===== config.mk =====
export PLATFORM = asap7
export DESIGN_NAME = proc_mem_port_arbiter_flat
export DESIGN_NICKNAME = d
export VERILOG_FILES = /design/src/rtl/proc_mem_port_arbiter_pkg.sv /design/src/rtl/proc_mem_port_arbiter_if.sv /design/src/rtl/proc_mem_arb_tag_fifo.sv /design/src/rtl/proc_mem_port_arbiter.sv /design/src/flat_wrapper.sv
export SDC_FILE = /design/constraint.sdc
export NUM_CORES = 1
export LEC_CHECK = 0
export ABC_AREA = 1
export BUFFER_PORTS_ARGS = -buffer_cell BUFx2_ASAP7_75t_R
export CAP_MARGIN = 0
export CORE_AREA = 1 1 12.3 12.5
export CORNER = TC
export DETAILED_ROUTE_END_ITERATION = 10
export DIE_AREA = 0 0 13.3 13.5
export HOLD_SLACK_MARGIN = 3.0
export PLACE_DENSITY_LB_ADDON = 0.3
export SLEW_MARGIN = 20
export SYNTH_ARGS = -nofsm -noshare
export SYNTH_HDL_FRONTEND = slang
export SYNTH_HIERARCHICAL = 1
export SYNTH_MINIMUM_KEEP_SIZE = 0
export SYNTH_SLANG_ARGS = --single-unit

===== constraint.sdc =====
# times in ps, capacitances in fF
create_clock -name clk -period 1010 [get_ports clk]
set_clock_uncertainty 15 [all_clocks]
set_input_delay 0 -clock clk [delete_from_list [all_inputs] [get_ports clk]]
set_output_delay 0 -clock clk [all_outputs]
set_load 2 [all_outputs]

===== src/rtl/proc_mem_port_arbiter_pkg.sv =====
// proc_mem_port_arbiter_pkg: shared types and constants for the processor memory-port arbiter.
// Holds the 4-byte memory request/response message formats, the requester ids and the
// grant-lock state encoding, plus a small helper used by the round-robin pointer.
package proc_mem_port_arbiter_pkg;

  // Requester ids; these values are what the tag FIFO stores per in-flight request.
  localparam logic ARB_ID_IMEM = 1'b0;
  localparam logic ARB_ID_DMEM = 1'b1;

  typedef enum logic [2:0] {
    MEM_TYPE_READ  = 3'd0,
    MEM_TYPE_WRITE = 3'd1,
    MEM_TYPE_INIT  = 3'd2,
    MEM_TYPE_AMO   = 3'd3
  } mem_type_t;

  typedef struct packed {
    mem_type_t   msg_type;
    logic [7:0]  opaque;
    logic [31:0] addr;
    logic [1:0]  len;
    logic [31:0] data;
  } mem_req_4B_t;

  typedef struct packed {
    mem_type_t   msg_type;
    logic [7:0]  opaque;
    logic [1:0]  test;
    logic [1:0]  len;
    logic [31:0] data;
  } mem_resp_4B_t;

  // Grant lock: HELD while a granted request is stalled downstream.
  typedef enum logic [0:0] {
    LOCK_OPEN = 1'b0,
    LOCK_HELD = 1'b1
  } lock_state_t;

  // The requester that is not 'id'; round-robin favours it after id wins.
  function automatic logic arb_other(input logic id);
    return ~id;
  endfunction

endpackage


===== src/rtl/proc_mem_port_arbiter_if.sv =====
// proc_mem_port_arbiter_if: bundles the two requester ports and the shared downstream port.
// Ports: imem req/resp, dmem req/resp, downstream memreq/memresp (msg/val/rdy each).
// Modports: slave = arbiter view, master = processor + memory environment view.
interface proc_mem_port_arbiter_if;

  proc_mem_port_arbiter_pkg::mem_req_4B_t  imemreq_msg;
  logic                                    imemreq_val;
  logic                                    imemreq_rdy;
  proc_mem_port_arbiter_pkg::mem_resp_4B_t imemresp_msg;
  logic                                    imemresp_val;
  logic                                    imemresp_rdy;

  proc_mem_port_arbiter_pkg::mem_req_4B_t  dmemreq_msg;
  logic                                    dmemreq_val;
  logic                                    dmemreq_rdy;
  proc_mem_port_arbiter_pkg::mem_resp_4B_t dmemresp_msg;
  logic                                    dmemresp_val;
  logic                                    dmemresp_rdy;

  proc_mem_port_arbiter_pkg::mem_req_4B_t  memreq_msg;
  logic                                    memreq_val;
  logic                                    memreq_rdy;
  proc_mem_port_arbiter_pkg::mem_resp_4B_t memresp_msg;
  logic                                    memresp_val;
  logic                                    memresp_rdy;

  modport slave (
    input  imemreq_msg, imemreq_val, output imemreq_rdy,
    output imemresp_msg, imemresp_val, input imemresp_rdy,
    input  dmemreq_msg, dmemreq_val, output dmemreq_rdy,
    output dmemresp_msg, dmemresp_val, input dmemresp_rdy,
    output memreq_msg, memreq_val, input memreq_rdy,
    input  memresp_msg, memresp_val, output memresp_rdy
  );

  modport master (
    output imemreq_msg, imemreq_val, input imemreq_rdy,
    input  imemresp_msg, imemresp_val, output imemresp_rdy,
    output dmemreq_msg, dmemreq_val, input dmemreq_rdy,
    input  dmemresp_msg, dmemresp_val, output dmemresp_rdy,
    input  memreq_msg, memreq_val, output memreq_rdy,
    output memresp_msg, memresp_val, input memresp_rdy
  );

endinterface


===== src/rtl/proc_mem_arb_tag_fifo.sv =====
// proc_mem_arb_tag_fifo: in-order FIFO of 1-bit requester ids for requests in flight downstream.
// Latency: head (deq_dat) reflects an enqueue on the next cycle; count is registered.
// Backpressure: full/empty flags; enqueue when full and dequeue when empty are ignored.
// Ports: clk, reset (async active-low), enq_val/enq_dat, deq_val/deq_dat, full, empty, count.
module proc_mem_arb_tag_fifo #(
  parameter int p_depth = 4
) (
  input  logic                       clk,
  input  logic                       reset,
  input  logic                       enq_val,
  input  logic                       enq_dat,
  input  logic                       deq_val,
  output logic                       deq_dat,
  output logic                       full,
  output logic                       empty,
  output logic [$clog2(p_depth):0]   count
);

  localparam int AW = $clog2(p_depth);
  localparam int CW = AW + 1;

  logic [p_depth-1:0] mem;
  logic [AW-1:0]      wr_ptr;
  logic [AW-1:0]      rd_ptr;
  logic               enq_ok;
  logic               deq_ok;

  assign full    = (count == CW'(p_depth));
  assign empty   = (count == '0);
  assign enq_ok  = enq_val && !full;
  assign deq_ok  = deq_val && !empty;
  assign deq_dat = mem[rd_ptr];

  // Depth is a power of two, so the pointers wrap by plain overflow.
  always_ff @(posedge clk or negedge reset) begin
    if (!reset) begin
      mem    <= '0;
      wr_ptr <= '0;
      rd_ptr <= '0;
      count  <= '0;
    end else begin
      if (enq_ok) begin
        mem[wr_ptr] <= enq_dat;
        wr_ptr      <= wr_ptr + AW'(1);
      end
      if (deq_ok) begin
        rd_ptr <= rd_ptr + AW'(1);
      end
      case ({enq_ok, deq_ok})
        2'b10:   count <= count + CW'(1);
        2'b01:   count <= count - CW'(1);
        default: count <= count;
      endcase
    end
  end

endmodule


===== src/rtl/proc_mem_port_arbiter.sv =====
// proc_mem_port_arbiter: shares one downstream memory port between the imem and dmem request streams.
// Latency: 0 cycles on both request and response paths (combinational pass-through, no message storage).
// Backpressure: a stalled grant is locked until accepted; a full tag FIFO blocks grants; responses wait on the head requester's rdy.
// Ports: clk, reset (async active-low), port (slave modport: imem/dmem requester ports + downstream port),
//        num_outstanding (registered in-flight count), resp_error (sticky: response seen with nothing in flight).
module proc_mem_port_arbiter
  import proc_mem_port_arbiter_pkg::*;
#(
  parameter int p_max_outstanding = 4
) (
  input  logic                                 clk,
  input  logic                                 reset,
  proc_mem_port_arbiter_if.slave               port,
  output logic [$clog2(p_max_outstanding):0]   num_outstanding,
  output logic                                 resp_error
);

  localparam int CNT_W = $clog2(p_max_outstanding) + 1;

  lock_state_t      lock_state;
  lock_state_t      lock_next;
  logic             locked_id;
  logic             locked_id_next;
  logic             rr_ptr;

  logic             grant;
  logic             granted_val;
  logic             can_issue;
  logic             req_val_int;
  logic             req_fire;

  logic             fifo_full;
  logic             fifo_empty;
  logic             head_id;
  logic [CNT_W-1:0] fifo_count;
  logic             resp_rdy_int;
  logic             resp_fire;

  // ---------------------------------------------------------------- request side
  // A full tag FIFO blocks new grants even if a response drains an entry this
  // cycle; the freed slot is usable from the next cycle.
  assign can_issue = !fifo_full;

  always_comb begin
    grant = rr_ptr;
    if (lock_state == LOCK_HELD) begin
      grant = locked_id;
    end else if (port.imemreq_val && !port.dmemreq_val) begin
      grant = ARB_ID_IMEM;
    end else if (port.dmemreq_val && !port.imemreq_val) begin
      grant = ARB_ID_DMEM;
    end
  end

  assign granted_val = (grant == ARB_ID_DMEM) ? port.dmemreq_val : port.imemreq_val;

  // Internal handshake terms exclude reset so reset only reaches flops through
  // their async input; the visible val/rdy outputs are forced low during reset.
  assign req_val_int = granted_val && can_issue;
  assign req_fire    = req_val_int && port.memreq_rdy;

  assign port.memreq_msg  = (grant == ARB_ID_DMEM) ? port.dmemreq_msg : port.imemreq_msg;
  assign port.memreq_val  = reset && req_val_int;
  assign port.imemreq_rdy = reset && (grant == ARB_ID_IMEM) && port.memreq_rdy && can_issue;
  assign port.dmemreq_rdy = reset && (grant == ARB_ID_DMEM) && port.memreq_rdy && can_issue;

  // Grant lock keeps the downstream message stable while it is stalled, even if
  // the other requester becomes valid or the round-robin pointer would prefer it.
  always_comb begin
    lock_next      = lock_state;
    locked_id_next = locked_id;
    case (lock_state)
      LOCK_OPEN: begin
        if (req_val_int && !port.memreq_rdy) begin
          lock_next      = LOCK_HELD;
          locked_id_next = grant;
        end
      end
      LOCK_HELD: begin
        if (req_fire) begin
          lock_next = LOCK_OPEN;
        end
      end
      default: begin
        lock_next = LOCK_OPEN;
      end
    endcase
  end

  always_ff @(posedge clk or negedge reset) begin
    if (!reset) begin
      lock_state <= LOCK_OPEN;
      locked_id  <= ARB_ID_IMEM;
      rr_ptr     <= ARB_ID_IMEM;
    end else begin
      lock_state <= lock_next;
      locked_id  <= locked_id_next;
      if (req_fire) begin
        rr_ptr <= arb_other(grant);
      end
    end
  end

  // ---------------------------------------------------------------- tag FIFO
  proc_mem_arb_tag_fifo #(
    .p_depth (p_max_outstanding)
  ) u_tag_fifo (
    .clk     (clk),
    .reset   (reset),
    .enq_val (req_fire),
    .enq_dat (grant),
    .deq_val (resp_fire),
    .deq_dat (head_id),
    .full    (fifo_full),
    .empty   (fifo_empty),
    .count   (fifo_count)
  );

  assign num_outstanding = fifo_count;

  // ---------------------------------------------------------------- response side
  // Responses return in request order, so the FIFO head names the destination.
  // Both requesters see the response message; only the valid is steered.
  assign resp_rdy_int = !fifo_empty &&
                        ((head_id == ARB_ID_DMEM) ? port.dmemresp_rdy : port.imemresp_rdy);
  assign resp_fire    = port.memresp_val && resp_rdy_int;

  assign port.memresp_rdy  = reset && resp_rdy_int;
  assign port.imemresp_msg = port.memresp_msg;
  assign port.dmemresp_msg = port.memresp_msg;
  assign port.imemresp_val = reset && !fifo_empty && (head_id == ARB_ID_IMEM) && port.memresp_val;
  assign port.dmemresp_val = reset && !fifo_empty && (head_id == ARB_ID_DMEM) && port.memresp_val;

  // A response with nothing in flight means the downstream protocol broke;
  // flag it and hold the flag until reset.
  always_ff @(posedge clk or negedge reset) begin
    if (!reset) begin
      resp_error <= 1'b0;
    end else if (port.memresp_val && fifo_empty) begin
      resp_error <= 1'b1;
    end
  end

endmodule


===== src/flat_wrapper.sv =====
// flat-port wrapper written by rule: the top's interface ports become plain ports
module proc_mem_port_arbiter_flat import proc_mem_port_arbiter_pkg::*;
#(
  parameter int p_max_outstanding = 4
)
  (clk, reset, num_outstanding, resp_error, port_imemreq_msg, port_imemreq_val, port_imemreq_rdy, port_imemresp_msg, port_imemresp_val, port_imemresp_rdy, port_dmemreq_msg, port_dmemreq_val, port_dmemreq_rdy, port_dmemresp_msg, port_dmemresp_val, port_dmemresp_rdy, port_memreq_msg, port_memreq_val, port_memreq_rdy, port_memresp_msg, port_memresp_val, port_memresp_rdy);
  proc_mem_port_arbiter_if port_i ();
  input  logic clk;
  input  logic reset;
  output logic [$clog2(p_max_outstanding):0] num_outstanding;
  output logic resp_error;
  input wire logic [$bits(port_i.imemreq_msg)-1:0] port_imemreq_msg;
  input wire logic [$bits(port_i.imemreq_val)-1:0] port_imemreq_val;
  output wire logic [$bits(port_i.imemreq_rdy)-1:0] port_imemreq_rdy;
  output wire logic [$bits(port_i.imemresp_msg)-1:0] port_imemresp_msg;
  output wire logic [$bits(port_i.imemresp_val)-1:0] port_imemresp_val;
  input wire logic [$bits(port_i.imemresp_rdy)-1:0] port_imemresp_rdy;
  input wire logic [$bits(port_i.dmemreq_msg)-1:0] port_dmemreq_msg;
  input wire logic [$bits(port_i.dmemreq_val)-1:0] port_dmemreq_val;
  output wire logic [$bits(port_i.dmemreq_rdy)-1:0] port_dmemreq_rdy;
  output wire logic [$bits(port_i.dmemresp_msg)-1:0] port_dmemresp_msg;
  output wire logic [$bits(port_i.dmemresp_val)-1:0] port_dmemresp_val;
  input wire logic [$bits(port_i.dmemresp_rdy)-1:0] port_dmemresp_rdy;
  output wire logic [$bits(port_i.memreq_msg)-1:0] port_memreq_msg;
  output wire logic [$bits(port_i.memreq_val)-1:0] port_memreq_val;
  input wire logic [$bits(port_i.memreq_rdy)-1:0] port_memreq_rdy;
  input wire logic [$bits(port_i.memresp_msg)-1:0] port_memresp_msg;
  input wire logic [$bits(port_i.memresp_val)-1:0] port_memresp_val;
  output wire logic [$bits(port_i.memresp_rdy)-1:0] port_memresp_rdy;
  assign port_i.imemreq_msg = port_imemreq_msg;
  assign port_i.imemreq_val = port_imemreq_val;
  assign port_imemreq_rdy = port_i.imemreq_rdy;
  assign port_imemresp_msg = port_i.imemresp_msg;
  assign port_imemresp_val = port_i.imemresp_val;
  assign port_i.imemresp_rdy = port_imemresp_rdy;
  assign port_i.dmemreq_msg = port_dmemreq_msg;
  assign port_i.dmemreq_val = port_dmemreq_val;
  assign port_dmemreq_rdy = port_i.dmemreq_rdy;
  assign port_dmemresp_msg = port_i.dmemresp_msg;
  assign port_dmemresp_val = port_i.dmemresp_val;
  assign port_i.dmemresp_rdy = port_dmemresp_rdy;
  assign port_memreq_msg = port_i.memreq_msg;
  assign port_memreq_val = port_i.memreq_val;
  assign port_i.memreq_rdy = port_memreq_rdy;
  assign port_i.memresp_msg = port_memresp_msg;
  assign port_i.memresp_val = port_memresp_val;
  assign port_memresp_rdy = port_i.memresp_rdy;
  proc_mem_port_arbiter #(.p_max_outstanding(p_max_outstanding)) u_core (.clk(clk), .reset(reset), .port(port_i), .num_outstanding(num_outstanding), .resp_error(resp_error));
endmodule

==> flow_summary.toml, run 1 <==
[sta]
period_needed_ps = 412
setup_viol_count_final = 0
rsz0062_at_grt = "false"
tns_ps = 0
tightestPinTransition_ps = 232
max_freq_mhz = 2420
slew_viol_final = 0
fin_crit_sh_pct = 40.8
max_slew_margin_pct = 27.5
finalHoldViolCount = 0

[detailed_routing]
drc = 0
final_antenna_net_count = 0
wire_per_inst_um = 2.37
drt-initial-drc-count = 59
vias = 4385
drtPass1Iterations = 2
viasPerCell = 6.44
routed_wl_um = 1610

[synth]
syn_area_per_cell_um2 = 0.0971
synth_top_area_cell = "BUFx2"
synth-main-ff-cell = "DFFASRHQNx1"
synthCells = 376
synthTopCellsByArea = "BUFx2, AO21x1, AND2x2, DFFASRHQNx1, OAI21x1"
synth_commonest_cells = "BUFx2, AO21x1, AND2x2"
yosysMostFrequentCell = "BUFx2"
synthesis.area_um2 = 36.5
synth_top_area_share_pct = 22.0
yosysSeqAreaShare_pct = 15.6
yosysWarningCount = 34
async_reset_ff_share_pct = 100
ys_ff_latch = 15
synth_cell_types = 26

[flow_run]
maxCapViolations = 0

[power]
ir_worst_vdd_uv = 3130
p_leak_uw = 0.0438
report.power.total_uw = 338
p_per_area_mw_per_mm2 = 6120

[final_layout]
multiInputGateArea_um2 = 21.7
fillers = 652
syn_to_final_growth_pct = 51.1
layout-drive-gt1-share_pct = 69.0
diodes = 0
nets = 807
regArea_um2 = 5.69

[setup_path]
worstPathCellList = "INVx1 -> AOI21x1 -> AOI21x1 -> BUFx3 -> AND2x2 -> AO21x1 -> BUFx2"
r2r_slack_ps = 624
slowest_delay_ps = 78
cp_common_cell = "AOI21x1"
crit_fanout = 80
timing_worst_setup_path_type = "flip-flop to output pin"
arrival_ps = 397
startpoint_type = "flip-flop"
path_buf_inv = 3
worstPathRequired_ps = 995
crit_slowest_cell = "DFFASRHQNx1"
crit_family = "buffers and inverters"
end_kind = "output pin"

[global_route]
first_global_vias = 4250
m2_usage_pct = 19.9
grt.busiest_layer = "M2"
gr-total-overflow = 0
use_m3_pct = 17.4
grt_pass1_wl_um = 2300
grt_max_degree = 83
m4_usage_pct = 8.76
grt_usage_pct = 10.2

[floorplanning]
core-area_um2 = 127
die_height_um = 13.5
row_count = 42
ios = 390
fp.dieW_um = 13.3
die-area_um2 = 180
start_util_pct = 28.7

[clock_tree]
cts_buffers = 3
clk_latency_ps = 51
clk_pin_slew_ps = 19
root_buffer = "BUFx4"
cts_tree = "built"
cts_max_path_buffers = 2
h-tree-depth = 1
numClockSinks = 15

[worst_hold_path]
hp-class = "input pin to output pin"

[place]
dpl.hpwl_um = 1320
port-buffer-count = 248
gp_congestion = 0.598

[status]
status = "complete, no violations"
-- placed cells by master, fill, tap and decap left out, types with 2 or more instances in the layout --
cell type,count
AND2x2,78
AND3x1,2
AND4x1,4
AO21x1,84
AOI21x1,6
BUFx2,311
BUFx3,2
BUFx4,3
DFFASRHQNx1,15
INVx1,20
INVx2,2
NAND2x1,6
NAND2x2,4
NAND3x1,5
NOR2x1,11
OA211x2,2
OAI21x1,11
OR4x1,2
TIEHIx1,15
XOR2x2,4
-- sequential cells by signal (all words and copies together), names as in the netlist --
| register | count |
|---|---|
| u_core/lock_state | 1 |
| u_core/u_tag_fifo/count | 3 |
| u_core/u_tag_fifo/mem | 4 |
| u_core/u_tag_fifo/wr_ptr | 2 |
| u_core/rr_ptr | 1 |
| u_core/u_tag_fifo/rd_ptr | 2 |
| u_core/locked_id | 1 |
| u_core/resp_error | 1 |
-- worst register-to-register path, stage by stage, from the launching register on --
cell and delay [ps]:
DFFASRHQNx1 78, NOR2x1 25, INVx1 16, OAI21x1 12, BUFx3 52, BUFx16f 70
INVx1 40, OR4x1 49, NAND2x2 14
-- per-layer routing --
layer | wire length, µm | vias up
M7 | 0 | -
M6 | 0 | 0
M5 | 166 | 4
M4 | 332 | 258
M3 | 610 | 531
M2 | 503 | 2045
M1 | - | 1547
-- report_power, final --
part	leakage, µW	internal, µW	switching (µW)	total (µW)
Sequential	0.00263	29.2	10.7	39.9
Combinational	0.0405	139	143	282
Clock	0.000665	9.50	6.20	15.7
Total	0.0438	178	160	338
-- cell families after synthesis --
logic type,after synthesis,share of synthesized area (%)
compound gates,105,26.9
xor+xnor,6,2.71
buf+inv,133,24.9
flops,15,15.6
other cells,2,0.240
simple gates,115,29.7
-- final timing paths --
check / depth (start not counted) / start / end
hold reg to reg: 1 / u_core/u_tag_fifo/mem[0] / u_core/u_tag_fifo/mem[0]
min in group asynchronous: 5 / reset / u_core/u_tag_fifo/wr_ptr[0]
setup / recovery: 7 / u_core/lock_state / port_memreq_msg[59]
hold / removal: 1 / port_memresp_msg[38] / port_imemresp_msg[38]
max in group asynchronous: 5 / reset / u_core/u_tag_fifo/count[2]
setup reg to reg: 8 / u_core/lock_state / u_core/u_tag_fifo/mem[3]
-- metrics by stage --
stage	hold WS [ps]	cells	util (%)	instance area, µm²	worst slack, ps
after floorplan	-36.2	389	-	37.1	672
after global placement	-14.9	613	39.1	49.8	645
after detailed placement	-14.9	613	39.1	49.8	637
after CTS	5.56	680	43.1	54.9	616
after global routing	6.89	681	43.3	55.2	588
final	6.61	681	43.3	55.2	598
-- final cells by class --
class	count	share of cell area [%]
Clock buffer	4	0.924
Inverter	23	1.95
Multi-Input combinational cell	226	39.2
Sequential cell	15	10.3
Tap cell	84	4.44
Tie cell	15	1.19
Timing Repair Buffer	314	42.0
-- repair_timing --
action / 4_1_cts / 5_1_grt
setup buffers: 0 / 0
resized for setup: 0 / 0
hold buffers: 63 / 0
hold endpoints to repair: 114 / 0
(Power assumes the default switching activity.)
==> run 2: changes to the inputs <==
==> constraint.sdc (replaced) <==
# times in ps, capacitances in fF
create_clock -name clk -period 360 [get_ports clk]
set_clock_uncertainty 15 [all_clocks]
set_input_delay 0 -clock clk [delete_from_list [all_inputs] [get_ports clk]]
set_output_delay 0 -clock clk [all_outputs]
set_load 2 [all_outputs]
==> flow_summary.toml, run 2 (synthesis gave the netlist of run 1 again) <==
[floorplanning]
row_count = 42
start_util_pct = 28.7
die_height_um = 13.5
ios = 390
die-area_um2 = 180
fp.dieW_um = 13.3
core-area_um2 = 127

[final_layout]
largest_reg_flops = 4
final_cell_mix = "BUFx2, AO21x1, AND2x2"
nets = 809
final_util_pct = 43.4
largest_register = "u_core/u_tag_fifo/mem"
syn_to_final_growth_pct = 51.3
diodes = 0
largestRegisters = "u_core/u_tag_fifo/mem: 4 flops, u_core/u_tag_fifo/count: 3 flops"
layout_commonest_cell = "BUFx2"
layout-drive-gt1-share_pct = 69.1
design_area_um2 = 55.3

[setup_path]
slowest_delay_ps = 67
startpoint_type = "flip-flop"
arrival_ps = 351
timing.rr.end = "u_core/u_tag_fifo/mem[1]"
reg2reg_from = "u_core/lock_state"
crit_slowest_cell = "DFFASRHQNx1"
cp_common_cell = "AOI21x1"
crit_fanout = 80
cp-startpoint = "u_core/lock_state"
worstPathRequired_ps = 345
end_kind = "output pin"
reg2reg_depth = 7
r2r_slack_ps = 9
timing_worst_setup_path_type = "flip-flop to output pin"
crit_path_end = "port_memreq_msg[59]"
worstPathCellList = "INVx1 -> AOI21x1 -> AOI21x1 -> BUFx6f -> AND2x2 -> AO21x1 -> BUFx2"

[power]
p_comb_share_pct = 84.3
p_clk_share_pct = 4.6
ir_worst_vdd_uv = 8020
switchingPower_uw = 447
p_int_uw = 496
report.power.total_uw = 942
p_seq_share_pct = 11.1
p_per_area_mw_per_mm2 = 17100
p_leak_uw = 0.0438
p_sw_share_pct = 47.4

[clock_tree]
h-tree-depth = 1
clk_pin_slew_ps = 19
post-cts-setup-buffers = 0
cts_buffers = 3
root_buffer = "BUFx4"
cts_max_path_buffers = 2
cts_tree = "built"
clk_latency_ps = 50
numClockSinks = 15

[global_route]
grt_usage_pct = 10.1
first_global_vias = 4123
grt_max_degree = 83
grt_pass1_wl_um = 2270
gr-total-overflow = 0

[place]
place_worst_setup_slack_ps = 12.8
dpl_cell_area_um2 = 50.2
gp_congestion = 0.595
port-buffer-count = 248
dpl.hpwl_um = 1320

[detailed_routing]
final_antenna_net_count = 0
routed_wl_um = 1600
drc = 0
viasPerCell = 6.28
drt-initial-drc-count = 60
drtPass1Iterations = 2
vias = 4292
wire_per_inst_um = 2.34

[flow_run]
maxCapViolations = 0

[sta]
tightestPinTransition_ps = 178
finalHoldViolCount = 0
period_needed_ps = 366
max_freq_mhz = 2730
tns_ps = -18.5
rsz0062_at_grt = "false"
setup_viol_count_final = 8
setup_slack_ps = -6.25
max_slew_margin_pct = 44.4
slew_viol_final = 0
fin_crit_sh_pct = 102

[worst_hold_path]
hp-class = "input pin to flip-flop"

[status]
status = "complete, but fails checks"
violations = "negative setup slack"
## run 2: cell count changes in the layout (fill, tap and decap cells not counted), sizes merged
cell  previous run  this run
BUF            318       320
## run 2: repair_timing
action,CTS,global route
setup endpoints to repair,0,0
resized for setup,0,0
hold buffers,62,0
endpoints found under the hold margin,114,0
## run 2: final cells by class
class,count,area (µm²)
Clock buffer,4,0.510
Fill cell,662,72.1
Inverter,23,1.08
Multi-Input combinational cell,226,21.7
Sequential cell,15,5.69
Tap cell,84,2.45
Tie cell,15,0.656
Timing Repair Buffer,316,23.2
## run 2: routing by layer
layer | vias up | track usage (%) | routed length, µm
M7 | - | 0 | 0
M6 | 0 | 0 | 0
M5 | 2 | 4.85 | 171
M4 | 247 | 7.92 | 305
M3 | 517 | 17.0 | 601
M2 | 1974 | 20.6 | 519
M1 | 1552 | - | -
## run 2: how the worst min path moves through the flow
stage,startpoint,end,slack (ps),depth (start not counted)
global route,port_memresp_msg[46],port_imemresp_msg[46],7,1
detailed placement,port_memresp_msg[3],port_dmemresp_msg[3],-15,0
global placement,port_memresp_msg[3],port_dmemresp_msg[3],-15,0
finish,port_dmemreq_val,u_core/locked_id,5,6
CTS,port_dmemreq_val,u_core/locked_id,5,6
floorplan,reset,u_core/lock_state,-36,0
## run 2: stage by stage
step	hold slack (ps)	cells
5_1_grt	6.89	683
2_1_floorplan	-36.2	389
6_report	4.52	683
4_1_cts	5.17	683
3_5_place_dp	-14.9	617
3_3_place_gp	-14.9	617
## run 2: power groups by stage
stage	clock [µW]	combinational [µW]	sequential, µW
global placement	0	762	106
finish	43.2	795	105
detailed placement	0	767	106
CTS	43.4	799	105
floorplan	0	563	110
global route	45.1	831	106
## run 2: worst max-delay path, delay by kind of cell (launching register included)
family	cells	cell delay (ps)
and+or+nand+nor	1	50
buffers and inverters	3	80
DFF	1	67
AOI/OAI and AO/OA	3	59
==> run 3: changes to the inputs <==
--- a/config.mk
+++ b/config.mk
@@ -8,15 +8,13 @@
 export ABC_AREA = 1
 export BUFFER_PORTS_ARGS = -buffer_cell BUFx2_ASAP7_75t_R
 export CAP_MARGIN = 0
-export CORE_AREA = 1 1 12.3 12.5
+export CORE_AREA = 1 1 12.5 12.7
 export CORNER = TC
 export DETAILED_ROUTE_END_ITERATION = 10
-export DIE_AREA = 0 0 13.3 13.5
+export DIE_AREA = 0 0 13.5 13.7
 export HOLD_SLACK_MARGIN = 3.0
 export PLACE_DENSITY_LB_ADDON = 0.3
 export SLEW_MARGIN = 20
 export SYNTH_ARGS = -nofsm -noshare
 export SYNTH_HDL_FRONTEND = slang
-export SYNTH_HIERARCHICAL = 1
-export SYNTH_MINIMUM_KEEP_SIZE = 0
 export SYNTH_SLANG_ARGS = --single-unit
==> flow_summary.toml, run 3 <==
[synth]
synth_top_area_cell = "BUFx2"
synth-main-ff-cell = "DFFASRHQNx1"
syn_area_per_cell_um2 = 0.0962
async_reset_ff_share_pct = 100
synthesis.area_um2 = 37.6
yosysSeqAreaShare_pct = 15.1
synthTopCellsByArea = "BUFx2, AO21x1, AND2x2, DFFASRHQNx1, OAI21x1"
synth_top_area_share_pct = 21.5
synth_cell_types = 22
yosysMostFrequentCell = "BUFx2"
ys_ff_latch = 15
yosysWarningCount = 1
synth_commonest_cells = "BUFx2, AO21x1, AND2x2"
synthCells = 391

[final_layout]
layout_commonest_cell = "BUFx2"
syn_to_final_growth_pct = 49.2
largestRegisters = "u_core.u_tag_fifo.mem: 4 flops, u_core.u_tag_fifo.count: 3 flops"
largest_register = "u_core.u_tag_fifo.mem"
fillers = 642
diodes = 0
final_cell_mix = "BUFx2, AO21x1, AND2x2"
design_area_um2 = 56.2
layout-drive-gt1-share_pct = 67.4
nets = 821
largest_reg_flops = 4

[detailed_routing]
wire_per_inst_um = 2.01
drc = 0
drt-initial-drc-count = 43
vias = 4245
final_antenna_net_count = 0
drtPass1Iterations = 2
routed_wl_um = 1400
viasPerCell = 6.09

[global_route]
grt_max_degree = 83
first_global_vias = 4235
grt_pass1_wl_um = 2080
gr-total-overflow = 0
grt_usage_pct = 8.61

[sta]
setup_slack_ps = -1.38
max_slew_margin_pct = 38.3
rsz0062_at_grt = "false"
max_freq_mhz = 2770
hold_slack_ps = 3.17
tightestPinTransition_ps = 197
slew_viol_final = 0
setup_viol_count_final = 3
finalHoldViolCount = 0
fin_crit_sh_pct = 100
period_needed_ps = 361

[clock_tree]
cts_tree = "built"
clk_pin_slew_ps = 19
root_buffer = "BUFx4"
cts_max_path_buffers = 2
h-tree-depth = 1
cts_buffers = 3
numClockSinks = 15
clk_latency_ps = 51

[place]
dpl.hpwl_um = 1100
dpl_cell_area_um2 = 51.1
gp_congestion = 0.612
port-buffer-count = 248

[setup_path]
timing_worst_setup_path_type = "flip-flop to output pin"
crit_fanout = 82
startpoint_type = "flip-flop"
end_kind = "output pin"
worstPathRequired_ps = 345
reg2reg_depth = 6
worstPathCellList = "NOR2x1 -> INVx1 -> OAI21x1 -> BUFx6f -> AO21x1 -> BUFx2"
arrival_ps = 346
crit_slowest_cell = "DFFASRHQNx1"
slowest_delay_ps = 73

[power]
p_clk_share_pct = 4.3
p_seq_share_pct = 11.2
p_sw_share_pct = 47.8
switchingPower_uw = 486
p_per_area_mw_per_mm2 = 18100
p_int_uw = 530
p_leak_uw = 0.0448
p_comb_share_pct = 84.6
ir_worst_vdd_uv = 6800

[flow_run]
maxCapViolations = 0

[floorplanning]
die-area_um2 = 185
core-area_um2 = 133
row_count = 43
die_height_um = 13.7
ios = 390
start_util_pct = 28.3
fp.dieW_um = 13.5

[status]
violations = "negative setup slack"
status = "complete, but fails checks"

[worst_hold_path]
min_delay_path_depth = 4
hp-class = "input pin to flip-flop"
run 3: cell count changes after synthesis, sizes merged, moves of 3 or more:
cell   before  now
AND4        4    0
OAI21      11   16
AO21       84   81
NOR2       12   20
NAND2      10   14
run 3: final timing paths:
check / slack, ps / from / to
max: -1 / u_core.lock_state / port_memreq_msg[54]
min: 3 / port_dmemreq_val / u_core.lock_state
max reg2reg: 45 / u_core.lock_state / u_core.u_tag_fifo.mem[1]
min reg2reg: 50 / u_core.u_tag_fifo.mem[2] / u_core.u_tag_fifo.mem[2]
max in group asynchronous: 294 / reset / u_core.locked_id
min in group asynchronous: 11 / reset / u_core.u_tag_fifo.rd_ptr[0]
run 3: layout make-up:
cell class,instances,area [µm²],share of cell area [%]
Clock buffer,4,0.510,0.909
Sequential cell,15,5.69,10.1
Timing Repair Buffer,314,23.1,41.1
Multi-Input combinational cell,238,22.6,40.2
Inverter,25,1.14,2.02
Tap cell,86,2.51,4.47
Tie cell,15,0.656,1.17
run 3: cells by family (layout without fill, tap and decap cells):
logic type	count (synthesis)	count (layout)	synth area share (%)
AO/OA/AOI/OAI	109	109	27.5
XOR/XNOR	6	6	2.60
buffers and inverters	137	343	24.8
flip-flops	15	15	15.1
other	1	15	0.116
AND/OR/NAND/NOR	123	123	29.9
run 3: power by group through the flow:
stage	registers (µW)	logic, µW	clock network (µW)
global placement	114	831	0
CTS	114	861	44.2
finish	113	859	43.5
global route	115	897	46.1
detailed placement	115	832	0
floorplan	111	619	0
run 3: worst max-delay path, delay by kind of cell (launching register included):
family / cells / cell delay (ps)
flip-flops: 1 / 73
buffers and inverters: 3 / 74
AND/OR/NAND/NOR: 1 / 25
AO/OA/AOI/OAI: 2 / 67
run 3: what timing repair did:
| item | 4_1_cts | 5_1_grt |
|---|---|---|
| setup buffers | 0 | 0 |
| hold buffers | 61 | 0 |
| endpoints found under the hold margin | 115 | 0 |
| setup endpoints to repair | 25 | 52 |
| resized for setup | 1 | 3 |
run 3: stage by stage:
| stage | util (%) | instances | TNS, ps | setup slack [ps] | total power [µW] |
|---|---|---|---|---|---|
| floorplan | - | 405 | 0 | 50.3 | 730 |
| global placement | 38.5 | 632 | 0 | 53.2 | 945 |
| detailed placement | 38.5 | 632 | 0 | 50.7 | 947 |
| CTS | 42.2 | 697 | 0 | 1.21 | 1020 |
| global route | 42.3 | 697 | 0 | 7.48 | 1060 |
| finish | 42.3 | 697 | -2.23 | -1.38 | 1020 |
run 3: layer usage:
| metal | GRT usage, % | wire [µm] | vias up | share of wire, % |
|---|---|---|---|---|
| M1 | - | - | 1580 | - |
| M2 | 16.2 | 411 | 1924 | 29 |
| M3 | 15.8 | 569 | 477 | 41 |
| M4 | 4.88 | 253 | 264 | 18 |
| M5 | 5.80 | 170 | 0 | 12 |
| M6 | 0 | 0 | 0 | 0 |
| M7 | 0 | 0 | - | 0 |
